## src/rtl/dmem_arbiter.sv

```systemverilog
// dmem_arbiter: two-master arbiter for the shared DMEM port with write-pipeline hazard stalls and read response routing
module dmem_arbiter #(
  parameter int IDX_W = 8,
  parameter int DW = 32
) (
  input  logic          clk,
  input  logic          rst,
  input  logic          m0_rd_valid,
  input  logic [31:0]   m0_rd_addr,
  output logic          m0_rd_gnt,
  output logic          m0_rd_ready,
  output logic          m0_rd_err,
  output logic [DW-1:0] m0_rd_data,
  input  logic          m0_wr_valid,
  input  logic [31:0]   m0_wr_addr,
  input  logic [DW-1:0] m0_wr_data,
  input  logic [3:0]    m0_wr_strobe,
  output logic          m0_wr_gnt,
  input  logic          m1_rd_valid,
  input  logic [31:0]   m1_rd_addr,
  output logic          m1_rd_gnt,
  output logic          m1_rd_ready,
  output logic          m1_rd_err,
  output logic [DW-1:0] m1_rd_data,
  input  logic          m1_wr_valid,
  input  logic [31:0]   m1_wr_addr,
  input  logic [DW-1:0] m1_wr_data,
  input  logic [3:0]    m1_wr_strobe,
  output logic          m1_wr_gnt,
  output logic          dm_rd_valid,
  output logic [31:0]   dm_rd_addr,
  input  logic          dm_rd_ready,
  input  logic [DW-1:0] dm_rd_data,
  output logic          dm_wr_valid,
  output logic [31:0]   dm_wr_addr,
  output logic [DW-1:0] dm_wr_data,
  output logic [3:0]    dm_wr_strobe
);
  logic             r_wr_ptr, r_rd_ptr, r_hist_v, r_rsp_v, r_rsp_id;
  logic [IDX_W-1:0] r_hist_idx;
  logic             w_wg0, w_wg1, w_b0, w_b1, w_e0, w_e1, w_rg0, w_rg1, w_ok, w_bad;
  logic [IDX_W-1:0] w_widx;

  // write round-robin: the favoured master wins a tie
  always_comb begin
    w_wg0 = !rst && m0_wr_valid && (!r_wr_ptr || !m1_wr_valid);
    w_wg1 = !rst && m1_wr_valid && !w_wg0;
  end

  assign m0_wr_gnt    = w_wg0;
  assign m1_wr_gnt    = w_wg1;
  assign dm_wr_valid  = w_wg0 || w_wg1;
  assign dm_wr_addr   = w_wg1 ? m1_wr_addr : m0_wr_addr;
  assign dm_wr_data   = w_wg1 ? m1_wr_data : m0_wr_data;
  assign dm_wr_strobe = w_wg1 ? m1_wr_strobe : m0_wr_strobe;
  assign w_widx       = dm_wr_addr[IDX_W-1:0];

  // reads hitting a write still in the two-stage pipeline would see stale data, so they sit out arbitration
  always_comb begin
    w_b0  = (dm_wr_valid && m0_rd_addr[IDX_W-1:0] == w_widx) || (r_hist_v && m0_rd_addr[IDX_W-1:0] == r_hist_idx);
    w_b1  = (dm_wr_valid && m1_rd_addr[IDX_W-1:0] == w_widx) || (r_hist_v && m1_rd_addr[IDX_W-1:0] == r_hist_idx);
    w_e0  = !rst && m0_rd_valid && !w_b0;
    w_e1  = !rst && m1_rd_valid && !w_b1;
    w_rg0 = w_e0 && (!r_rd_ptr || !w_e1);
    w_rg1 = w_e1 && !w_rg0;
  end

  assign m0_rd_gnt   = w_rg0;
  assign m1_rd_gnt   = w_rg1;
  assign dm_rd_valid = w_rg0 || w_rg1;
  assign dm_rd_addr  = w_rg1 ? m1_rd_addr : m0_rd_addr;

  // route last cycle's read response (or its absence) to the master that issued it
  always_comb begin
    w_ok        = r_rsp_v && dm_rd_ready;
    w_bad       = r_rsp_v && !dm_rd_ready;
    m0_rd_ready = w_ok && !r_rsp_id;
    m1_rd_ready = w_ok && r_rsp_id;
    m0_rd_err   = w_bad && !r_rsp_id;
    m1_rd_err   = w_bad && r_rsp_id;
    m0_rd_data  = m0_rd_ready ? dm_rd_data : '0;
    m1_rd_data  = m1_rd_ready ? dm_rd_data : '0;
  end

  // rotation pointers move only on a grant; hazard history and outstanding read follow each cycle
  always_ff @(posedge clk or posedge rst) begin
    if (rst) begin
      r_wr_ptr   <= 1'b0;
      r_rd_ptr   <= 1'b0;
      r_hist_v   <= 1'b0;
      r_hist_idx <= '0;
      r_rsp_v    <= 1'b0;
      r_rsp_id   <= 1'b0;
    end else begin
      if (dm_wr_valid) r_wr_ptr <= w_wg0;
      if (dm_rd_valid) r_rd_ptr <= w_rg0;
      r_hist_v   <= dm_wr_valid;
      r_hist_idx <= w_widx;
      r_rsp_v    <= dm_rd_valid;
      r_rsp_id   <= w_rg1;
    end
  end
endmodule

```

## config.mk

```make
export PLATFORM = asap7
export DESIGN_NAME = dmem_arbiter
export DESIGN_NICKNAME = d
export VERILOG_FILES = /design/src/rtl/dmem_arbiter.sv
export SDC_FILE = /design/constraint.sdc
export NUM_CORES = 1
export LEC_CHECK = 0
export BUFFER_PORTS_ARGS = -buffer_cell BUFx2_ASAP7_75t_R
export CORE_MARGIN = 2.5
export CORE_UTILIZATION = 39
export CORNER = WC
export DETAILED_ROUTE_END_ITERATION = 16
export PLACE_DENSITY = 0.89
export SYNTH_ARGS = -nofsm -noshare
export SYNTH_HDL_FRONTEND = slang
export SYNTH_SLANG_ARGS = --single-unit
```

## constraint.sdc

```tcl
# times in ps, capacitances in fF
create_clock -name clk -period 940 [get_ports clk]
set_input_delay 47 -clock clk [delete_from_list [all_inputs] [get_ports clk]]
set_output_delay 47 -clock clk [all_outputs]
set_load 0.5 [all_outputs]
```

; After elaboration in Yosys (flattened, before gate mapping)
; Cells that the tools add are included.
[totals]
output_inout_bits = 174
elab_cells = 53
reg_bits = 13
in_bits = 239
[classes]
mux = 6
n_reduce_logical = 37
eq_ne = 4
[op_table]
columns = op, count
row1 = $mux W32, 5
row2 = $eq A8 B8 Y1, 4
row3 = $logic_and A1 B1 Y1, 20
row4 = $logic_not A1 Y1, 11
row5 = $logic_or A1 B1 Y1, 6
row6 = $mux W4, 1

; Longest topological paths before layout
; Gate-level depths: netlist of the first run.
[logic_depth]
word_depth = 17
ltp_mapped = 12
mapped_depth_nobuf = 11

; Worst setup path after synthesis of the first run
; OpenSTA, ideal clock, no wires.
[synth_timing]
path_type = register -> output
start = register r_wr_ptr
end = output dm_rd_addr[10]
t_arrival_ps = 600.4
slack_ps = 292.6
t_required_ps = 893.0
path_stages_with_launch = 13
cell_sequence = DFFASRHQNx1 AND2x4 OR3x2 BUFx6f AND3x1 AO221x1 OR4x1 NAND2x1 AO21x2 INVx3 BUFx6f AND2x2 AO21x2
[synth_via]
elab_chain_cells = 17
elab_cells_between_ends = 23
cone_classes = eq/ne: 2 / mux: 2 / reduce/logical: 19
[synth_lines]
columns = item, line
row1 = start: declaration, 39  ; logic r_wr_ptr, r_rd_ptr, r_hist_v, r_rsp_v, r_rsp_id;
row2 = start signal: assignment, 95  ; if (dm_wr_valid) r_wr_ptr <= w_wg0;
row3 = $logic_not A1 Y1 *, 46  ; w_wg0 = !rst && m0_wr_valid && (!r_wr_ptr || !m1_wr_valid);
row4 = $logic_or A1 B1 Y1 *, 46
row5 = $logic_and A1 B1 Y1 *, 46
row6 = $logic_not A1 Y1, 47  ; w_wg1 = !rst && m1_wr_valid && !w_wg0;
row7 = $logic_and A1 B1 Y1, 47
row8 = $mux W32, 53  ; assign dm_wr_addr = w_wg1 ? m1_wr_addr : m0_wr_addr;
row9 = $eq A8 B8 Y1, 61  ; w_b1 = (dm_wr_valid && m1_rd_addr[IDX_W-1:0] == w_widx) || (r_hist_v && m1_rd_addr[IDX_W-1:0] == r_hist_idx);
row10 = $logic_and A1 B1 Y1, 61
row11 = $logic_or A1 B1 Y1, 61
row12 = $logic_not A1 Y1, 63  ; w_e1 = !rst && m1_rd_valid && !w_b1;
row13 = $logic_and A1 B1 Y1, 63
row14 = $logic_not A1 Y1, 64  ; w_rg0 = w_e0 && (!r_rd_ptr || !w_e1);
row15 = $logic_or A1 B1 Y1, 64
row16 = $logic_and A1 B1 Y1, 64
row17 = $logic_not A1 Y1, 65  ; w_rg1 = w_e1 && !w_rg0;
row18 = $logic_and A1 B1 Y1 *, 65
row19 = $mux W32 *, 71  ; assign dm_rd_addr = w_rg1 ? m1_rd_addr : m0_rd_addr;
row20 = end: declaration, 31  ; output logic [31:0] dm_rd_addr,
; Mark *: on every way between the ends. The rest lies on a longest branch, timed or not.

; Final worst setup path of the first run
[layout_timing]
start = register r_wr_ptr
end = output dm_rd_addr[4]
; Same word-level chain as after synthesis.

==> results of run 1 <==
-- flip-flops by register name, indices dropped and copies added, names as in the netlist --
register	flops
r_rsp_id	1
r_wr_ptr	1
r_rd_ptr	1
r_hist_idx	8
r_rsp_v	1
r_hist_v	1
-- stage by stage --
stage / hold WS (ps) / instances / setup slack, ps
2_1_floorplan: 52.7 / 433 / 293
3_3_place_gp: 95.2 / 895 / 95.9
3_5_place_dp: 97.4 / 895 / 76.8
4_1_cts: 21.2 / 899 / 5.80
5_1_grt: 20.0 / 900 / 29.3
6_report: 20.2 / 900 / 52.2
-- power breakdown --
part	total [mW]	internal, mW	leakage [nW]	switching, mW
registers	0.0130	0.0117	31.5	0.00136
logic	0.0625	0.0378	1020	0.0237
clock network	0.00770	0.00336	3.77	0.00434
total	0.0833	0.0528	1050	0.0294
-- area by class of cell --
class	count	share of cell area (%)
multi-input cells	360	47.8
well taps	76	2.95
tie cells	13	0.757
flip-flops and latches	13	6.56
clock buffers	4	0.388
inverters	17	1.07
repair buffers	417	40.5
-- metal layers --
layer	track usage (%)	routed length, um	vias to the layer above
M1	-	-	2213
M2	19.4	697	2767
M3	21.6	1040	650
M4	15.7	724	213
M5	8.80	374	0
M6	0	0	0
M7	0	0	-
-- critical path, stage by stage, from the launching register on --
cell and delay, ps:
DFFASRHQNx1 128, AND2x4 52, OR3x2 49, INVx2 65, OR3x1 61, AO221x1 46, OR4x1 70, NAND2x1 38
AO21x2 74, INVx4 61, AND2x2 51, AO21x2 38, BUFx2 31
-- how the worst max path moves through the flow --
| stage | endpoint | slack, ps | depth (start not counted) | from |
|---|---|---|---|---|
| 6_report | dm_rd_addr[4] | 52 | 12 | r_wr_ptr |
| 5_1_grt | dm_rd_addr[6] | 29 | 12 | r_wr_ptr |
| 4_1_cts | dm_rd_addr[4] | 6 | 12 | r_wr_ptr |
| 3_5_place_dp | dm_rd_addr[4] | 77 | 13 | m1_wr_valid |
| 3_3_place_gp | dm_rd_addr[4] | 96 | 13 | m1_wr_valid |
| 2_1_floorplan | dm_rd_addr[10] | 293 | 12 | r_wr_ptr |
-- kinds of logic (layout without fill, tap and decap cells) --
group           after synthesis  count (layout)
compound gates              130             131
buf+inv                      48             438
other cells                   1              13
simple gates                209             209
xor+xnor                     20              20
flops                        13              13
-- layout by cell type, fill, tap and decap left out, types with 4 or more instances in the layout --
master	Yosys	layout
OR3x1	5	5
TIEHIx1	1	13
OA211x2	4	4
OA21x2	7	7
AO21x2	30	30
XOR2x2	5	5
XNOR2x2	15	15
INVx1	15	15
OA31x2	5	5
AND2x2	157	157
OAI21x1	5	5
AO21x1	70	71
NOR2x1	5	5
OR4x1	8	8
DFFASRHQNx1	13	13
AND4x1	7	7
AO22x1	4	4
OR2x2	7	7
BUFx2	25	420
NOR3x1	5	5
AND3x1	6	6
==> out/qor.txt, run 1 <==
fraction of layout cells with a size suffix above 1 -> 79.9%
critical path class -> reg -> out
nets -> 1064
Congestion Overflow GR -> 0
fin. max-slew vios -> 0
antenna viol nets, final -> 0
#FFs+latches synth -> 13
Worst Path Arrival -> 841 ps
top-count cell post-synth -> AND2x2
Max Root-Sink Buffers -> 2
hold depth -> 2
P per Cell Area -> 1110 nW/um^2
H-tree lvl count -> 1
GRT Util Overall -> 13.0%
residual DRC count -> 0
CTS Buf Count -> 3
Hold Fails Final Rpt -> 0
count of final setup violators -> 0
Synth top area share -> 31.0%
final period utilization -> 94.5%
hold buffers post-CTS -> 0
leakage -> 1050 nW
fill count -> 557
Yosys cell types -> 38
synthesized cell area -> 44.2 sq um
postcts setup bufs -> 0
post-route cell area -> 75.1 sq um
Setup Skew -> 8.17 ps
max cap viols -> 0
Avg Synthesized Cell Area -> 0.105 sq um
final core utilization -> 69.1%
Register Area -> 4.93 sq um
TritonRoute pass-1 iters -> 4
total power -> 0.0833 mW
status -> complete, no violations
largest area contributor in the netlist -> AND2x2
commonest cells in the netlist -> AND2x2, AO21x1, AO21x2
reg-to-reg endpoint -> r_rsp_id
Area after DPL -> 74.7 sq um
RSZ-0062 raised after global routing -> no
Starting Density -> 40.7%
Starting DRT DRC Count -> 212
crit-path max FO -> 34
DP Wirelength -> 2610 um
Skew-Pair Late Insertion Delay -> 64 ps
Simple-Gate Fraction of Synth Area -> 43.3%
Synth warnings -> 1
Core Area -> 109 sq um
reg2reg setup slack -> 254 ps
setup TNS -> 0 ps
final wirelength -> 2840 um
clock tree from TritonCTS -> built
prevailing post-synth register cell -> DFFASRHQNx1
adder-cell share of the synthesized area -> 0%
VDD IR max -> 0.000528 V
xor/xnor share of the synthesized area -> 7.25%
synth top area cells -> AND2x2, AO21x1, DFFASRHQNx1
routed vias -> 5843
FFs w/ async S/R, synth -> 100%
Compound-Gate Fraction of Synth Area -> 30.3%
Mapped Cells -> 421
average wire per standard cell -> 3.15 um
Max Fclk -> 1130 MHz
worst r2r src -> r_wr_ptr
Worst-Margin Slew -> 214 ps
sequential-to-total area share from yosys stat -> 11.1%
chip width -> 15.7 um
largest family of logic cells by synthesized area -> simple AND/OR/NAND/NOR gates
min Tclk post-route -> 888 ps
vias in the first global route -> 5598
CTS sink count -> 13
Slew headroom -> 33.0%
PortBufs -> 412
crit path launch type -> flop
Die ar. -> 245 sq um
Root Buffer -> BUFx2
gpl congestion -> 0.600
Hold Path Sink -> r_wr_ptr
vias per std cell -> 6.49
row count -> 38
P&R area growth vs syn -> 69.7%
post-CTS sizing -> 0
Worst R2R Path Depth -> 9
Hold Crit Start -> rst
antenna cells -> 0
Worst EP required -> 893 ps
IO Count -> 413
chip height -> 15.7 um
largest net degree at the start of global routing -> 61
register clock-pin slew on the reported worst setup and hold paths -> 43 ps
Crit. End Element -> output port
footprint of the multi-input gates -> 35.9 sq um
worst min-delay path class -> in -> reg
first-pass GRT wire length -> 3810 um
Power figures use the tool's default switching activity.
==> inputs of run 2 (changes only) <==
- PLACE_DENSITY: 0.89 -> 0.87
- SETUP_SLACK_MARGIN: default -> 2.0
==> run 2 against run 1 <==
Sequential cell count is the same. Clock power shrank 3.5%. First-iteration DRC count grew 7.1%. Largest power group unchanged. Clock-buffer cell count is the same. Critical endpoint is now dm_rd_addr[25]. Utilization shrank 0.081 points.
==> out/qor.txt, run 2 (synthesized netlist as in run 1, its figures left out) <==
max cap viols -> 0
Hold Crit Start -> rst
crit-path max FO -> 34
TritonRoute pass-1 iters -> 4
H-tree lvl count -> 1
total power -> 0.0828 mW
setup TNS -> 0 ps
GRT Util Overall -> 12.9%
reg-to-reg endpoint -> r_rsp_id
Worst Path Arrival -> 856 ps
worst r2r src -> r_wr_ptr
vias in the first global route -> 5609
clock share of power -> 9.0%
count of final setup violators -> 0
clock tree from TritonCTS -> built
chip width -> 15.7 um
Logic pwr share -> 75.3%
fill count -> 582
Hold Fails Final Rpt -> 0
register clock-pin slew on the reported worst setup and hold paths -> 37 ps
chip height -> 15.7 um
largest net degree at the start of global routing -> 61
vias per std cell -> 6.41
residual DRC count -> 0
Setup Skew -> 5.14 ps
Starting DRT DRC Count -> 227
status -> complete, no violations
Worst R2R Path Depth -> 8
P&R area growth vs syn -> 69.5%
Biggest register -> r_hist_idx
IO Count -> 413
Area after DPL -> 74.7 sq um
critical path class -> reg -> out
CP cell instances -> AND2x4, OR3x2, AO22x1, OR4x1, OR4x1, NAND2x1, AO21x2, INVx4, AND2x2, AO21x2, BUFx2
fin. max-slew vios -> 0
min Tclk post-route -> 903 ps
Core Area -> 109 sq um
average wire per standard cell -> 3.14 um
crit path launch type -> flop
Worst-Margin Slew -> 245 ps
post-route cell area -> 75.0 sq um
PortBufs -> 412
leakage -> 1050 nW
RSZ-0062 raised after global routing -> no
Die ar. -> 245 sq um
VDD IR max -> 0.000551 V
max FFs per register -> 8
Max Root-Sink Buffers -> 2
M4 wire length -> 744 um
Pint -> 0.0529 mW
switching power -> 0.0289 mW
row count -> 38
P per Cell Area -> 1100 nW/um^2
Worst EP required -> 893 ps
commonest non-fill, non-tap cell in the layout -> BUFx2
hold buffers post-CTS -> 0
Root Buffer -> BUFx2
Starting Density -> 40.7%
Skew-Pair Late Insertion Delay -> 62 ps
fraction of layout cells with a size suffix above 1 -> 80.0%
most frequent cells in the layout -> BUFx2, AND2x2, AO21x1
sw frac -> 34.9%
final period utilization -> 96.0%
Flop pwr share -> 15.7%
CP peak stage delay -> 131 ps
antenna viol nets, final -> 0
Congestion Overflow GR -> 0
DP Wirelength -> 2610 um
nets -> 1063
slowest CP cell -> DFFASRHQNx1
hold depth -> 2
antenna cells -> 0
final wirelength -> 2820 um
DRT M2 WL -> 647 um
Crit. End Element -> output port
routed vias -> 5763
M3 Routed Length -> 1030 um
first-pass GRT wire length -> 3790 um
CTS sink count -> 13
Slew headroom -> 23.5%
gpl congestion -> 0.602
Max Fclk -> 1110 MHz
CTS Buf Count -> 3
reg2reg setup slack -> 249 ps
worst min-delay path class -> in -> reg
Hold Path Sink -> r_wr_ptr
-- run 2: cell count changes in the layout (fill, tap and decap cells not counted) --
cell and change:
AO21x1 -1
-- run 2: layer usage --
metal	vias up	global-route usage [%]	share of wire, %
M1	2209	-	-
M2	2716	18.1	23
M3	620	21.3	36
M4	218	16.3	26
M5	0	9.51	14
M6	0	0	0
M7	-	0	0
-- run 2: how the worst max path moves through the flow --
| stage | start | endpoint | slack, ps | depth (start not counted) |
|---|---|---|---|---|
| 2_1_floorplan | r_wr_ptr | dm_rd_addr[10] | 293 | 12 |
| 3_3_place_gp | r_wr_ptr | dm_rd_addr[25] | 118 | 11 |
| 3_5_place_dp | rst | dm_rd_addr[25] | 95 | 13 |
| 4_1_cts | r_wr_ptr | dm_rd_addr[25] | 29 | 11 |
| 5_1_grt | r_wr_ptr | dm_rd_addr[25] | 13 | 11 |
| 6_report | r_wr_ptr | dm_rd_addr[25] | 37 | 11 |
-- run 2: final cells by class --
type	instances	area, sq um	area share [%]
sequential	13	4.93	6.57
tap	76	2.22	2.95
multi-input combinational	359	35.8	47.7
tie	13	0.569	0.758
timing repair buffer	417	30.4	40.6
inverter	17	0.802	1.07
clock buffer	4	0.292	0.389
-- run 2: power by group through the flow --
stage | clock network (mW) | registers, mW | logic, mW
2_1_floorplan | 0 | 0.0131 | 0.0323
3_3_place_gp | 0 | 0.0132 | 0.0618
3_5_place_dp | 0 | 0.0133 | 0.0627
4_1_cts | 0.00744 | 0.0130 | 0.0628
5_1_grt | 0.00786 | 0.0131 | 0.0655
6_report | 0.00743 | 0.0130 | 0.0624
-- run 2: worst max-delay path, delay by kind of cell, from the launching register on --
kind                   cells  cell delay [ps]
AOI/OAI and AO/OA          3              187
DFF                        1              131
and+or+nand+nor            6              354
buffers and inverters      2              114
-- run 2: metrics by stage --
step / hold slack [ps] / setup slack [ps] / instances / utilization [%]
after floorplan: 52.7 / 293 / 433 / -
after global placement: 92.0 / 118 / 895 / 68.8
after detailed placement: 93.2 / 95.2 / 895 / 68.8
after CTS: 19.9 / 28.8 / 899 / 69.1
after global routing: 19.6 / 12.7 / 899 / 69.1
final: 19.3 / 37.2 / 899 / 69.1
-- run 2: timing repair --
action,in CTS,in global routing
setup endpoints to repair,0,23
setup buffers,0,0
gates resized for setup,0,1
hold endpoints to repair,0,0
==> inputs of run 3 (changes only) <==
- clock period: 940 -> 1090 ps (I/O delays scaled with it)
==> run 3 against run 2 <==
Clock skew shrank 0.17 ps. Combinational power shrank 14%. Final area is essentially flat. Utilization is essentially flat. Total power shrank 13%. First-iteration DRC count shrank 0.44%. Clock power shrank 9.0%. Sequential power shrank 14%. Via count grew 0.42%. Wire length is the same. Worst setup slack gained 40 ps. Die area is the same. Critical path type unchanged.
==> out/qor.txt, run 3 (synthesized netlist as in run 1, its figures left out) <==
antenna viol nets, final -> 0
Hold Path Sink -> r_wr_ptr
IO Count -> 413
DRT M2 WL -> 640 um
Starting DRT DRC Count -> 226
Worst Hold Slack -> 27.9 ps
PortBufs -> 412
residual DRC count -> 0
gpl congestion -> 0.595
vias per std cell -> 6.44
row count -> 38
post-CTS sizing -> 0
H-tree lvl count -> 1
chip width -> 15.7 um
Die ar. -> 245 sq um
CP peak stage delay -> 127 ps
first-pass GRT wire length -> 3780 um
GRT Util Overall -> 12.9%
Setup Skew -> 4.97 ps
top layer in use -> M5
Max Fclk -> 987 MHz
hold depth -> 3
worst r2r src -> r_wr_ptr
crit-path leading delay family -> simple AND/OR/NAND/NOR gates
CTS sink count -> 13
DP Worst Slack -> 153 ps
fraction of layout cells with a size suffix above 1 -> 80.0%
Register Area -> 4.93 sq um
RSZ-0062 raised after global routing -> no
Worst EP required -> 1036 ps
commonest non-fill, non-tap cell in the layout -> BUFx2
largest net degree at the start of global routing -> 54
slowest CP cell -> DFFASRHQNx1
min Tclk post-route -> 1013 ps
postcts setup bufs -> 0
worst min-delay path class -> in -> reg
M4 wire length -> 763 um
fin. max-slew vios -> 0
reg-to-reg endpoint -> r_rsp_id
P per Cell Area -> 958 nW/um^2
max cap viols -> 0
TritonRoute pass-1 iters -> 4
Area after DPL -> 74.7 sq um
Congestion Overflow GR -> 0
status -> complete, no violations
footprint of the multi-input gates -> 35.8 sq um
Max Root-Sink Buffers -> 2
average wire per standard cell -> 3.14 um
VDD IR max -> 0.000454 V
DP Wirelength -> 2600 um
critical path class -> reg -> out
P&R area growth vs syn -> 69.5%
Crit. End Element -> output port
Starting Density -> 40.7%
leakage -> 1050 nW
register clock-pin slew on the reported worst setup and hold paths -> 41 ps
final core utilization -> 69.0%
routed vias -> 5787
clock tree from TritonCTS -> built
Worst Path Arrival -> 958 ps
most frequent cells in the layout -> BUFx2, AND2x2, AO21x1
antenna cells -> 0
Worst R2R Path Depth -> 9
max FFs per register -> 8
Hold Fails Final Rpt -> 0
reg2reg setup slack -> 307 ps
fill count -> 583
M3 Routed Length -> 1010 um
vias in the first global route -> 5578
worst setup margin -> 77.0 ps
Skew-Pair Late Insertion Delay -> 63 ps
Post-Layout Cell Count -> 899
Root Buffer -> BUFx2
total power -> 0.0718 mW
crit-path max FO -> 38
cell mode on critical path -> AO21x2
Biggest register -> r_hist_idx
final period utilization -> 92.9%
CTS Buf Count -> 3
Core Area -> 109 sq um
Slew headroom -> 22.1%
CP cell instances -> AND2x4, OR3x2, INVx2, OR3x1, AO221x1, OR4x1, NAND2x1, AO21x2, INVx3, AND2x2, AO21x2, BUFx2
post-route cell area -> 75.0 sq um
setup TNS -> 0 ps
nets -> 1063
Worst-Margin Slew -> 249 ps
final wirelength -> 2820 um
Hold Crit Start -> m0_wr_valid
count of final setup violators -> 0
chip height -> 15.7 um
Placed Instances -> 895
crit path launch type -> flop
Crit path buffers/inverters -> 3
hold buffers post-CTS -> 0
run 3: layout make-up:
| class | count | share of cell area [%] |
|---|---|---|
| multi-input cells | 359 | 47.7 |
| repair buffers | 417 | 40.5 |
| clock buffers | 4 | 0.389 |
| flip-flops and latches | 13 | 6.57 |
| inverters | 17 | 1.05 |
| tie cells | 13 | 0.758 |
| well taps | 76 | 2.96 |
run 3: worst register-to-register path, delay by kind of cell (launching register included):
kind / cells / stage delay (ps)
buffers and inverters: 2 / 174
AO/OA/AOI/OAI: 2 / 146
flip-flops: 1 / 127
AND/OR/NAND/NOR: 5 / 314
run 3: metal layers:
metal	up-vias	track usage (%)
M6	0	0
M7	-	0
M1	2209	-
M2	2716	17.6
M3	649	20.8
M5	0	9.84
M4	213	17.2
run 3: power by group:
part	switching, mW	internal (mW)
Combinational	0.0202	0.0326
Sequential	0.00112	0.0100
Clock	0.00386	0.00290
Total	0.0252	0.0456
run 3: worst max-delay path by stage:
stage                start             end  slack (ps)  depth (start not counted)
2_1_floorplan     r_wr_ptr  dm_rd_addr[10]         435                         12
3_3_place_gp   m1_wr_valid  dm_rd_addr[25]         175                         13
3_5_place_dp   m1_wr_valid  dm_rd_addr[25]         153                         13
4_1_cts           r_wr_ptr  dm_rd_addr[25]          88                         12
5_1_grt           r_wr_ptr  dm_rd_addr[25]          38                         12
6_report          r_wr_ptr  dm_rd_addr[25]          77                         12
